## src/rtl/fetch_ctrl.sv

```systemverilog
// Fetch/sequencing controller: fetches at pc_in, hands the word to the datapath, then steps the PC.
// Optional fetch-wait watchdog enabled by defining FETCH_TIMEOUT_EN.
module fetch_ctrl #(
  parameter int TIMEOUT_CYCLES = 16
) (
  input  logic        clk,
  input  logic        rst_n,
  input  logic [15:0] i_pc_in,
  output logic [15:0] o_imem_addr,
  output logic        o_imem_req,
  input  logic        i_imem_ready,
  input  logic [15:0] i_imem_rdata,
  output logic [15:0] o_ir_out,
  output logic        o_ir_valid,
  input  logic        i_exec_done,
  input  logic        i_zero_flag,
  output logic        o_pc_en,
  output logic [1:0]  o_pc_ctrl,
  output logic [7:0]  o_offset_addr,
  output logic        o_halted,
  output logic        o_fault
);

  localparam logic [4:0] OP_HALT = 5'b00001;
  localparam logic [4:0] OP_JMP  = 5'b11000;
  localparam logic [4:0] OP_BZ   = 5'b11001;

  typedef enum logic [2:0] {
    ST_IDLE,
    ST_FETCH,
    ST_DECODE,
    ST_EXEC,
    ST_UPDATE,
    ST_HALT
`ifdef FETCH_TIMEOUT_EN
    , ST_FAULT
`endif
  } state_t;

  state_t      r_state;
  state_t      w_next;
  logic [15:0] r_ir;
  logic [1:0]  r_upd_ctrl;
  logic [1:0]  w_upd;
  logic [4:0]  w_opcode;
  logic        w_tmo_hit;

  if (TIMEOUT_CYCLES < 1) begin : g_bad_timeout
    $error("fetch_ctrl: TIMEOUT_CYCLES must be at least 1");
  end

  assign w_opcode    = r_ir[15:11];
  assign o_imem_addr = i_pc_in;

`ifdef FETCH_TIMEOUT_EN
  localparam int CNT_W = $clog2(TIMEOUT_CYCLES + 1);
  logic [CNT_W-1:0] r_tmo_cnt;

  // Counts consecutive FETCH cycles with no ready; any exit from FETCH clears it.
  always_ff @(posedge clk or negedge rst_n) begin
    if (!rst_n) begin
      r_tmo_cnt <= '0;
    end else if (r_state == ST_FETCH && !i_imem_ready) begin
      r_tmo_cnt <= r_tmo_cnt + CNT_W'(1);
    end else begin
      r_tmo_cnt <= '0;
    end
  end

  assign w_tmo_hit = (r_tmo_cnt == CNT_W'(TIMEOUT_CYCLES - 1));
`else
  assign w_tmo_hit = 1'b0;
`endif

  always_comb begin
    w_upd = 2'b01;
    if (w_opcode == OP_JMP) begin
      w_upd = 2'b10;
    end else if (w_opcode == OP_BZ && i_zero_flag) begin
      w_upd = 2'b10;
    end
  end

  always_ff @(posedge clk or negedge rst_n) begin
    if (!rst_n) begin
      r_state    <= ST_IDLE;
      r_ir       <= '0;
      r_upd_ctrl <= 2'b00;
    end else begin
      r_state <= w_next;
      if (r_state == ST_FETCH && i_imem_ready) begin
        r_ir <= i_imem_rdata;
      end
      if (r_state == ST_EXEC && i_exec_done) begin
        r_upd_ctrl <= w_upd;
      end
    end
  end

  always_comb begin
    w_next     = r_state;
    o_imem_req = 1'b0;
    o_ir_valid = 1'b0;
    o_pc_en    = 1'b0;
    o_pc_ctrl  = 2'b00;
    o_halted   = 1'b0;
    o_fault    = 1'b0;
    o_ir_out   = r_ir;
    case (r_state)
      ST_IDLE: w_next = ST_FETCH;
      ST_FETCH: begin
        o_imem_req = 1'b1;
        if (i_imem_ready) begin
          w_next = ST_DECODE;
        end else if (w_tmo_hit) begin
`ifdef FETCH_TIMEOUT_EN
          w_next = ST_FAULT;
`endif
        end
      end
      ST_DECODE: w_next = (w_opcode == OP_HALT) ? ST_HALT : ST_EXEC;
      ST_EXEC: begin
        o_ir_valid = 1'b1;
        if (i_exec_done) begin
          w_next = ST_UPDATE;
        end
      end
      ST_UPDATE: begin
        o_pc_en   = 1'b1;
        o_pc_ctrl = r_upd_ctrl;
        w_next    = ST_FETCH;
      end
      ST_HALT: o_halted = 1'b1;
`ifdef FETCH_TIMEOUT_EN
      // A faulted controller presents nothing but the fault flag.
      ST_FAULT: begin
        o_fault  = 1'b1;
        o_ir_out = '0;
      end
`endif
      default: w_next = ST_IDLE;
    endcase
  end

  assign o_offset_addr = o_ir_out[7:0];

endmodule

```

## config.mk

```make
export PLATFORM = asap7
export DESIGN_NAME = fetch_ctrl
export DESIGN_NICKNAME = d
export VERILOG_FILES = /design/src/rtl/fetch_ctrl.sv
export SDC_FILE = /design/constraint.sdc
export NUM_CORES = 1
export LEC_CHECK = 0
export ABC_AREA = 1
export BUFFER_PORTS_ARGS = -buffer_cell BUFx4_ASAP7_75t_R
export CAP_MARGIN = 20
export CORE_ASPECT_RATIO = 0.9
export CORE_UTILIZATION = 40
export CORNER = WC
export DETAILED_ROUTE_END_ITERATION = 10
export MAX_ROUTING_LAYER = M5
export PLACE_DENSITY_LB_ADDON = 0.12
export SKIP_LAST_GASP = 1
export SYNTH_ARGS = -nofsm -noshare
export SYNTH_HDL_FRONTEND = slang
export SYNTH_SLANG_ARGS = --single-unit
```

## constraint.sdc

```tcl
# times in ps, capacitances in fF
create_clock -name clk -period 375 [get_ports clk]
set_clock_uncertainty 15 [all_clocks]
set_input_delay 75 -clock clk [delete_from_list [all_inputs] [get_ports clk]]
set_output_delay 75 -clock clk [all_outputs]
set_load 1 [all_outputs]
```

# --- After elaboration in Yosys (flattened, before gate mapping) ---
# Cells that the tools add are included.
totals:
  reg_bits: 21
  in_bits: 37
  output_inout_bits: 47
  elab_cells: 31
op_classes:
  eq_ne: 10
  mux: 11
  bitwise: 1
  n_reduce_logical: 6
ops:
  columns: ["cell", "n"]
  rows:
  - ["case mux 3 bit (5 select lines)", 1]
  - ["== test 5 bit, second input constant", 2]
  - ["2-to-1 mux 3 bit", 3]
  - ["== test 3 x 2 -> 1 bit, second input constant", 2]
  - ["== test 3 bit, second input constant", 2]
  - ["2-to-1 mux 2 bit", 3]
  - ["== test 5 x 1 -> 1 bit, second input constant", 1]
  - ["2-to-1 mux 1 bit", 4]
  - ["!= test 2 bit, second input constant", 2]
  - ["== test 3 x 1 -> 1 bit, second input constant", 1]
  - ["logical AND 1 bit", 3]
  - ["logical NOT 3 bit", 1]
  - ["AND reduction 3 bit", 1]
  - ["OR reduction 2 bit", 1]
  - ["inverter 1 bit", 1]

# --- Depth between registers and ports, before layout ---
# Gate-level depths: netlist of the first run.
logic_depth:
  depth_word: 4
  ltp_mapped: 6
  depth_no_buf: 5

# --- Worst setup path before layout of the first run ---
# OpenSTA, ideal clock, no wires.
synth_path:
  path_kind: "register -> output"
  from: "reg r_state[2]"
  to: "out o_pc_ctrl[0]"
  t_arrival_ps: 267.4
  setup_slack_ps: 17.6
  path_stages_with_launch: 5
  path_buffers: 1
  cell_sequence: "DFFASRHQNx1 > INVx1 > AND3x1 > BUFx3 > AND2x2"
synth_between:
  elab_chain_len: 2
synth_lines:
  columns: ["item", "line", "text"]
  rows:
  - ["start, declared", "40", "state_t r_state;"]
  - ["start signal, assigned", "90", "r_state <= w_next;"]
  - ["== test 3 bit", "109", "case (r_state)"]
  - ["2-to-1 mux 2 bit", "109", null]
  - ["end, declared", "18", "output logic [1:0] o_pc_ctrl,"]
# Every way passes these cells.

# --- Final worst setup path of the first run ---
layout_path:
  from: "reg r_state[0]"
  to: "out o_pc_ctrl[1]"
# Same word-level chain as after synthesis.

==> results of run 1 <==
## cells by family (layout without fill, tap and decap cells)
group | after synthesis | in the layout
AO/OA/AOI/OAI | 26 | 26
buffers and inverters | 57 | 103
flip-flops | 21 | 21
other | 2 | 22
AND/OR/NAND/NOR | 40 | 40
## synthesized netlist by cell type
| master | instances |
|---|---|
| BUFx6f | 1 |
| TIELOx1 | 1 |
| AND3x1 | 3 |
| AO21x1 | 1 |
| NAND2x2 | 3 |
| INVx1 | 27 |
| BUFx12f | 2 |
| TIEHIx1 | 1 |
| NAND2x1 | 21 |
| AOI211x1 | 1 |
| NOR2x2 | 1 |
| INVx4 | 1 |
| NOR2x1 | 4 |
| BUFx2 | 25 |
| AND2x2 | 3 |
| AOI21x1 | 2 |
| DFFASRHQNx1 | 21 |
| NAND3x1 | 5 |
| OAI21x1 | 22 |
| BUFx3 | 1 |
## worst paths after layout
path / start / endpoint
min: rst_n / o_ir_out[1]$_DFFE_PN0P_
min reg2reg: o_ir_out[7]$_DFFE_PN0P_ / o_ir_out[7]$_DFFE_PN0P_
max: r_state[0]$_DFFE_PN0P_ / o_pc_ctrl[1]
max reg2reg: r_state[0]$_DFFE_PN0P_ / r_state[1]$_DFFE_PN0P_
min in group clk: i_imem_rdata[1] / o_ir_out[1]$_DFFE_PN0P_
max in group asynchronous: rst_n / o_ir_out[2]$_DFFE_PN0P_
## metrics by stage
stage | std cells | utilization, % | TNS (ps) | area [sq um]
floorplan | 166 | - | 0 | 19.9
CTS | 251 | 57.2 | -636 | 25.7
finish | 258 | 61.5 | -241 | 27.6
global route | 258 | 61.5 | -419 | 27.6
global placement | 239 | 54.0 | 0 | 24.3
detailed placement | 239 | 54.0 | 0 | 24.3
## layer usage
metal	wire (microns)	part of all wire, %	vias up
M3	153	43	82
M2	124	35	671
M6	0	0	0
M1	-	-	522
M7	0	0	-
M5	41	11	0
M4	38	11	76
## power by group through the flow
stage / clock network [W] / registers [W] / logic (W)
CTS: 0.0000314 / 0.000109 / 0.000194
global placement: 0 / 0.000110 / 0.000174
finish: 0.0000310 / 0.000107 / 0.000224
detailed placement: 0 / 0.000111 / 0.000176
global route: 0.0000330 / 0.000110 / 0.000234
floorplan: 0 / 0.000110 / 0.000119
## worst max-delay path, delay by kind of cell, from the launching register on
| family | cells | cell delay [ps] |
|---|---|---|
| DFF | 1 | 116 |
| and+or+nand+nor | 2 | 79 |
| buffers and inverters | 2 | 63 |
## sequential cells by signal, indices dropped and copies added, names as in the netlist
register and flops:
o_ir_out 16, r_state 3, r_upd_ctrl 2
## timing repair
action / CTS / global route
pin swaps: 4 / 3
hold endpoints to repair: 21 / 0
hold buffers: 1 / 0
setup buffers: 7 / 5
setup endpoints to repair: 6 / 24
resized for setup: 10 / 34
gates cloned: 0 / 2
## layout make-up
cell class,count,area (sq um)
multi-input combinational,66,7.71
tap,46,1.34
clock buffer,4,0.423
fill,260,17.3
tie,22,0.962
timing repair buffer,71,7.90
sequential,21,7.96
inverter,28,1.31
==> reports/qor.csv, run 1 <==
metric;value;unit
run status;complete, but fails checks;
Slew HR;73.2;%
Power Dens Cells;13100;mW/mm^2
global route overflow;0;
Switching Share;37.6;%
Slowest cell on crit path;DFFASRHQNx1;
clock share of power;8.6;%
drt initial violations;17;
failing checks;setup timing;
Worst-path clk slew;56;ps
simple-gate share of the synthesized area;21.5;%
clock buffer count from CTS;3;
Area growth syn-to-layout;44.9;%
Max Fclk;2390;MHz
synth warn;1;
CTS root buffer;BUFx2;
final wirelength;358;microns
DP Wirelength;286;microns
Crit path required time;285;ps
worst-case reg-to-reg path depth;9;
CP arrival;328;ps
share of layout cells above drive strength 1;44.8;%
vias per cell;5.24;
crit path cell chain;BUFx3 > AND3x2 > AND2x2 > BUFx6f;
vias;1351;
Vert. Die Dim;8.55;microns
post-synthesis sequential area ratio;41.8;%
fin worst setup slack;-43.3;ps
area of the mapped netlist;19.1;sq um
first-pass GRT wire length;565;microns
GR Util M2;10.1;%
GRT Max-Usage Layer;M3;
CTS sink count;21;
MaxCap Viol Count;0;
I/O pins;84;
Yosys cell types;20;
XOR/XNOR share of the synthesized area;0;%
Clock Latency Late Sink;70;ps
vias in the first global route;1355;
Routed wire per std cell;1.39;microns
adder-cell area share of the yosys netlist;0;%
Antenna Nets Post-Route;0;
M4 Resource Use GR;2.81;%
row cnt;23;
Synth top area share;41.8;%
WS Path Type;reg -> out;
Leak Pwr;326;nW
combinational share of power;61.8;%
Sw Pwr;0.000136;W
startpoint types;flip-flop;
Avg Inst Size Synth;0.131;sq um
post-synth top area cell;DFFASRHQNx1;
GR Util M3;10.7;%
final hold slack;10.6;ps
count of state elements after synthesis;21;
Clock H-tree levels;1;
post-synthesis cell count;146;
DRC viols;0;
Initial Util;42.4;%
nets;250;
Core ar.;44.9;sq um
largest net degree at the start of global routing;22;
1st-pass router iterations;3;
r2r setup slk;-11;ps
final setup fails;13;
Pins Over Slew Limit;0;
worst min path class;in -> async;
min cycle time layout;418;ps
Int Pwr;0.000226;W
CTS tree;built;
Peak VDD IR;0.00430;V
Critical Path Max Stage Delay;116;ps
Fin. Hold Viols;0;
GRT Overall Usage;7.32;%
count of input and output buffers;50;
CTS max path bufs;2;
dpl ws;15.3;ps
Max Fanout on Critical Path;3;
most frequent cells in the layout;BUFx4 (44), INVx1 (24), OAI21x1 (22);
Slew @ Worst Pin;85.7;ps
largest cells by area after synthesis;DFFASRHQNx1 (42%), OAI21x1 (13%), NAND2x1 (9.6%);
number of antenna diodes;0;
RSZ-0062 raised after global routing;yes;
die area;79.3;sq um
die span in x;9.28;microns
Sequential Power Share;29.7;%
RePlAce Congestion;0.581;
fin crit share;112;%
total power;0.000362;W
Compound-Gate Fraction of Synth Area;16.1;%
largest family of logic cells by synthesized area;simple AND/OR/NAND/NOR gates;
commonest non-fill, non-tap cell in the layout;BUFx4;
crit end category;output pin;
Note: power is estimated with default switching activity, not from simulation.
==> run 2: changes to the inputs <==
--- a/config.mk
+++ b/config.mk
@@ -8,7 +8,6 @@
 export ABC_AREA = 1
 export BUFFER_PORTS_ARGS = -buffer_cell BUFx4_ASAP7_75t_R
 export CAP_MARGIN = 20
-export CORE_ASPECT_RATIO = 0.9
 export CORE_UTILIZATION = 40
 export CORNER = WC
 export DETAILED_ROUTE_END_ITERATION = 10
==> run 2 against run 1 <==
Effect of this change: the flow still finishes with violations (setup timing); worst setup slack lost 2.1 ps; sequential power hardly changed; flip-flop and latch count stayed put; combinational power fell by 14%; worst hold slack better by 3.1 ps; fmax is 0.51% lower; sequential share of layout area is 2.1 points higher; clock-buffer cell count unchanged; global-route usage rose by 0.45 points; clock power down 24%; wire length is 0.28% lower; critical endpoint is now o_pc_ctrl[0].
==> reports/qor.csv, run 2 (synthesis gave the netlist of run 1 again) <==
metric;value;unit;change
RePlAce Congestion;0.603;;+3.8%
Routed wire per std cell;1.40;microns;+0.89%
Initial Util;41.2;%;-1.2 points
commonest non-fill, non-tap cell in the layout;BUFx4;;
Int Pwr;0.000196;W;-13%
row cnt;25;;+8.7%
reg-to-reg critical path startpoint;r_state[0]$_DFFE_PN0P_;;
clock buffer count from CTS;3;;unchanged
CP arrival;330;ps;+2 ps
Pins Over Slew Limit;0;;unchanged
MaxCap Viol Count;0;;unchanged
Clock Latency Late Sink;68;ps;about the same
vias in the first global route;1361;;+0.44%
I/O pins;84;;unchanged
Antenna Nets Post-Route;0;;unchanged
1st-pass router iterations;3;;unchanged
fin crit share;112;%;+0.57 points
worst-case reg-to-reg path depth;7;;-2
Area growth syn-to-layout;35.0;%;
Switching Share;39.5;%;+1.9 points
first-pass GRT wire length;593;microns;+5.0%
nets;243;;-2.8%
RR Endpoint;o_ir_out[2]$_DFFE_PN0P_;;
Fin. Hold Viols;0;;unchanged
share of layout cells above drive strength 1;39.0;%;-5.8 points
DP Wirelength;302;microns;+5.3%
die span in x;8.90;microns;-4.0%
global route overflow;0;;unchanged
Clock H-tree levels;1;;unchanged
crit end category;output pin;;
DRC viols;0;;unchanged
final wirelength;357;microns;-0.28%
worst min path class;in -> async;;
Crit path required time;285;ps;about the same
max reg flops;16;;unchanged
Leak Pwr;271;nW;-17%
TNS Setup;-248;ps;-6.92 ps
GRT Overall Usage;7.77;%;+0.45 points
routed length on M4;46;microns;+21%
failing checks;setup timing;;
most frequent cells in the layout;BUFx4 (48), INVx1 (25), OAI21x1 (22);;
number of antenna diodes;0;;unchanged
Vert. Die Dim;8.90;microns;+4.1%
Max Fanout on Critical Path;3;;unchanged
Power Dens Cells;12600;mW/mm^2;-3.7%
final setup fails;6;;-7
M3 wire len;164;microns;+7.2%
run status;complete, but fails checks;;
count of input and output buffers;50;;unchanged
Max Fclk;2380;MHz;-0.51%
M2 wire length;101;microns;-19%
CTS tree;built;;
WS Path Type;reg -> out;;
min cycle time layout;420;ps;+2.12 ps
largest net degree at the start of global routing;22;;unchanged
CTS root buffer;BUFx2;;
Core ar.;46.3;sq um;+3.0%
vias;1304;;-3.5%
combinational share of power;59.4;%;-2.4 points
clock share of power;7.2;%;-1.4 points
die area;79.2;sq um;about the same
CTS max path bufs;2;;unchanged
drt initial violations;9;;-8
RSZ-0062 raised after global routing;yes;;
Sequential Power Share;33.4;%;+3.7 points
startpoint types;flip-flop;;
r2r setup slk;15;ps;+25 ps
Worst-path clk slew;53;ps;-3 ps
Peak VDD IR;0.00219;V;-49%
Slew HR;72.9;%;-0.31 points
utilization after layout;55.6;%;-5.9 points
Slew @ Worst Pin;86.6;ps;+0.989 ps
fin worst setup slack;-45.4;ps;-2.12 ps
CTS sink count;21;;unchanged
vias per cell;5.11;;-2.3%
Sw Pwr;0.000128;W;-5.8%
run 2: worst max-delay path, cell delays in order, from the launching register on:
cell and delay (ps):
DFFASRHQNx1 119, BUFx3 42, AND3x1 44, AND2x2 35
BUFx6f 23
run 2: final cells by class:
| type | count | area [sq um] |
|---|---|---|
| tie cells | 22 | 0.962 |
| inverters | 28 | 1.30 |
| flip-flops and latches | 21 | 7.96 |
| clock buffers | 4 | 0.292 |
| repair buffers | 64 | 6.42 |
| fillers | 260 | 20.6 |
| multi-input cells | 66 | 7.35 |
| well taps | 50 | 1.46 |
run 2: per-stage QoR:
step / setup slack, ps / cell area, sq um / cells / hold slack [ps] / total power [W]
after floorplan: 17.6 / 19.9 / 166 / 31.8 / 0.000229
after global placement: 21.4 / 24.4 / 243 / 66.4 / 0.000285
after detailed placement: 12.9 / 24.4 / 243 / 67.4 / 0.000289
after CTS: -50.8 / 25.4 / 252 / 12.7 / 0.000323
after global routing: -60.0 / 25.7 / 255 / 11.8 / 0.000340
final: -45.4 / 25.7 / 255 / 13.7 / 0.000325
run 2: per-layer routing:
| layer | share of wire, % | up-vias | GRT usage (%) |
|---|---|---|---|
| M4 | 13 | 70 | 3.28 |
| M2 | 28 | 646 | 10.2 |
| M3 | 46 | 80 | 11.6 |
| M7 | 0 | - | - |
| M6 | 0 | 0 | - |
| M5 | 12 | 0 | 4.43 |
| M1 | - | 508 | - |
run 2: worst max-delay path by stage:
stage / slack (ps) / startpoint / end / cells past startpoint
floorplan: 18 / r_state[2]$_DFFE_PN0P_ / o_pc_ctrl[0] / 4
global placement: 21 / r_state[0]$_DFFE_PN0P_ / o_halted / 6
detailed placement: 13 / r_state[0]$_DFFE_PN0P_ / o_halted / 6
CTS: -51 / r_state[1]$_DFFE_PN0P_ / o_pc_ctrl[0] / 4
global route: -60 / r_state[1]$_DFFE_PN0P_ / o_halted / 5
finish: -45 / r_state[1]$_DFFE_PN0P_ / o_pc_ctrl[0] / 4
run 2: power by group through the flow:
stage / Combinational (W) / Sequential (W) / Clock (W)
finish: 0.000193 / 0.000108 / 0.0000235
global route: 0.000203 / 0.000111 / 0.0000258
global placement: 0.000175 / 0.000110 / 0
detailed placement: 0.000178 / 0.000111 / 0
CTS: 0.000189 / 0.000109 / 0.0000246
floorplan: 0.000119 / 0.000110 / 0
run 2: repair_timing:
| action | CTS | global route |
|---|---|---|
| resized for setup | 10 | 1 |
| endpoints found under the hold margin | 21 | 0 |
| pin swaps | 3 | 1 |
| hold buffers | 1 | 0 |
| cloned | 0 | 0 |
| setup buffers | 4 | 3 |
| endpoints found under the setup margin | 6 | 10 |
==> run 3: changes to the inputs <==
--- a/config.mk
+++ b/config.mk
@@ -12,7 +12,7 @@
 export CORNER = WC
 export DETAILED_ROUTE_END_ITERATION = 10
 export MAX_ROUTING_LAYER = M5
-export PLACE_DENSITY_LB_ADDON = 0.12
+export PLACE_DENSITY_LB_ADDON = 0.3
 export SKIP_LAST_GASP = 1
 export SYNTH_ARGS = -nofsm -noshare
 export SYNTH_HDL_FRONTEND = slang
==> run 3 against run 2 <==
Effect of this change: the flow still finishes with violations (setup timing); final cell count increased by 5.1%; combinational power increased by 21%; via count increased by 5.0%; clock-buffer cell count unchanged; die area unchanged; first-iteration DRC count increased by 11%; sequential power about the same.
==> reports/qor.csv, run 3 (synthesis gave the netlist of run 1 again) <==
metric;value;unit;change
run status;complete, but fails checks;;
failing checks;setup timing;;
RSZ-0062 raised after global routing;yes;;
Worst-path clk slew;52;ps;about the same
MaxCap Viol Count;0;;unchanged
Clock H-tree levels;1;;unchanged
clock buffer count from CTS;3;;unchanged
count of input and output buffers;50;;unchanged
commonest non-fill, non-tap cell in the layout;BUFx4;;
RR Endpoint;o_ir_out[8]$_DFFE_PN0P_;;
Slew HR;72.1;%;-0.79 points
CTS tree;built;;
vias in the first global route;1371;;+0.73%
final wirelength;390;microns;+9.2%
Pins Over Slew Limit;0;;unchanged
DP Wirelength;313;microns;+3.7%
M2 wire length;137;microns;+36%
Vert. Die Dim;8.90;microns;unchanged
Antenna Nets Post-Route;0;;unchanged
GRT Overall Usage;7.78;%;+0.015 points
max reg flops;16;;unchanged
vias per cell;5.11;;-0.11%
Clock Latency Late Sink;67;ps;-2 ps
final setup fails;18;;+12
Max Fclk;2480;MHz;+4.2%
worst-case reg-to-reg path depth;8;;+1
DRC viols;0;;unchanged
CP arrival;314;ps;-17 ps
Peak VDD IR;0.00242;V;+10%
routed length on M4;47;microns;+2.2%
Core ar.;46.3;sq um;unchanged
largest net degree at the start of global routing;22;;unchanged
CTS max path bufs;2;;unchanged
die span in x;8.90;microns;unchanged
most frequent cells in the layout;BUFx4 (44), INVx1 (23), OAI21x1 (22);;
r2r setup slk;-13;ps;-27 ps
RePlAce Congestion;0.590;;-2.1%
M3 wire len;168;microns;+2.4%
TNS Setup;-227;ps;+21.0 ps
Fin. Hold Viols;0;;unchanged
number of antenna diodes;0;;unchanged
startpoint types;flip-flop;;
1st-pass router iterations;3;;unchanged
CTS root buffer;BUFx2;;
Area growth syn-to-layout;48.3;%;
worst min path class;in -> async;;
CTS sink count;21;;unchanged
crit end category;output pin;;
Initial Util;41.2;%;unchanged
fin worst setup slack;-28.6;ps;+16.8 ps
reg-to-reg critical path startpoint;r_state[1]$_DFFE_PN0P_;;
WS Path Type;reg -> out;;
min cycle time layout;404;ps;-16.8 ps
Max Fanout on Critical Path;2;;-1
first-pass GRT wire length;601;microns;+1.3%
row cnt;25;;unchanged
Power Dens Cells;12900;mW/mm^2;+2.1%
share of layout cells above drive strength 1;47.7;%;+8.7 points
die area;79.2;sq um;unchanged
Leak Pwr;334;nW;+23%
Routed wire per std cell;1.46;microns;+3.9%
nets;256;;+5.3%
total power;0.000364;W;+12%
drt initial violations;10;;+1
Crit path required time;285;ps;about the same
fin crit share;108;%;-4.5 points
vias;1369;;+5.0%
Slew @ Worst Pin;89.2;ps;+2.53 ps
global route overflow;0;;unchanged
I/O pins;84;;unchanged
run 3: worst max-delay path: stages (launching register included):
cell and delay [ps]:
DFFASRHQNx1 104, BUFx3 44, NAND2x2 22, INVx2 18, NAND2x2 21, INVx2 13, BUFx6f 24
run 3: routing by layer:
| layer | share of wire, % | up-vias | track usage, % |
|---|---|---|---|
| M7 | 0 | - | - |
| M3 | 43 | 82 | 10.7 |
| M2 | 35 | 694 | 11.4 |
| M5 | 9.5 | 0 | 3.65 |
| M6 | 0 | 0 | - |
| M1 | - | 534 | - |
| M4 | 12 | 59 | 3.86 |
run 3: worst max path at each step:
| stage | startpoint | to | slack (ps) | cells after the start |
|---|---|---|---|---|
| 2_1_floorplan | r_state[2]$_DFFE_PN0P_ | o_pc_ctrl[0] | 18 | 4 |
| 3_3_place_gp | r_state[0]$_DFFE_PN0P_ | o_halted | 22 | 6 |
| 3_5_place_dp | r_state[0]$_DFFE_PN0P_ | o_halted | 16 | 6 |
| 4_1_cts | r_state[1]$_DFFE_PN0P_ | o_halted | -27 | 6 |
| 5_1_grt | r_state[1]$_DFFE_PN0P_ | o_halted | -44 | 6 |
| 6_report | r_state[1]$_DFFE_PN0P_ | o_halted | -29 | 6 |
run 3: what timing repair did:
item                                    4_1_cts  5_1_grt
hold endpoints to repair                     21        0
setup buffers                                13        5
resized for setup                            28       21
pin swaps                                     4        7
hold buffers                                  1        0
endpoints found under the setup margin        6       24
gates cloned                                  0        2
run 3: final cells by class:
class | instances | area, sq um
fillers | 268 | 18.0
repair buffers | 77 | 8.19
multi-input cells | 66 | 8.05
flip-flops and latches | 21 | 7.96
well taps | 50 | 1.46
inverters | 28 | 1.34
tie cells | 22 | 0.962
clock buffers | 4 | 0.292
run 3: report_power, final:
part | internal [W] | switching [W] | total, W
Combinational | 0.000128 | 0.000106 | 0.000234
Clock | 0.00000847 | 0.0000144 | 0.0000229
Sequential | 0.0000870 | 0.0000199 | 0.000107
run 3: through the flow:
stage / worst slack, ps / util (%) / cells / hold slack, ps / area [sq um]
2_1_floorplan: 17.6 / - / 166 / 31.8 / 19.9
5_1_grt: -43.5 / 61.0 / 268 / 14.0 / 28.3
3_5_place_dp: 15.9 / 52.8 / 243 / 67.7 / 24.5
6_report: -28.6 / 61.0 / 268 / 15.8 / 28.3
3_3_place_gp: 21.9 / 52.8 / 243 / 67.0 / 24.5
4_1_cts: -26.7 / 57.9 / 261 / 16.6 / 26.8
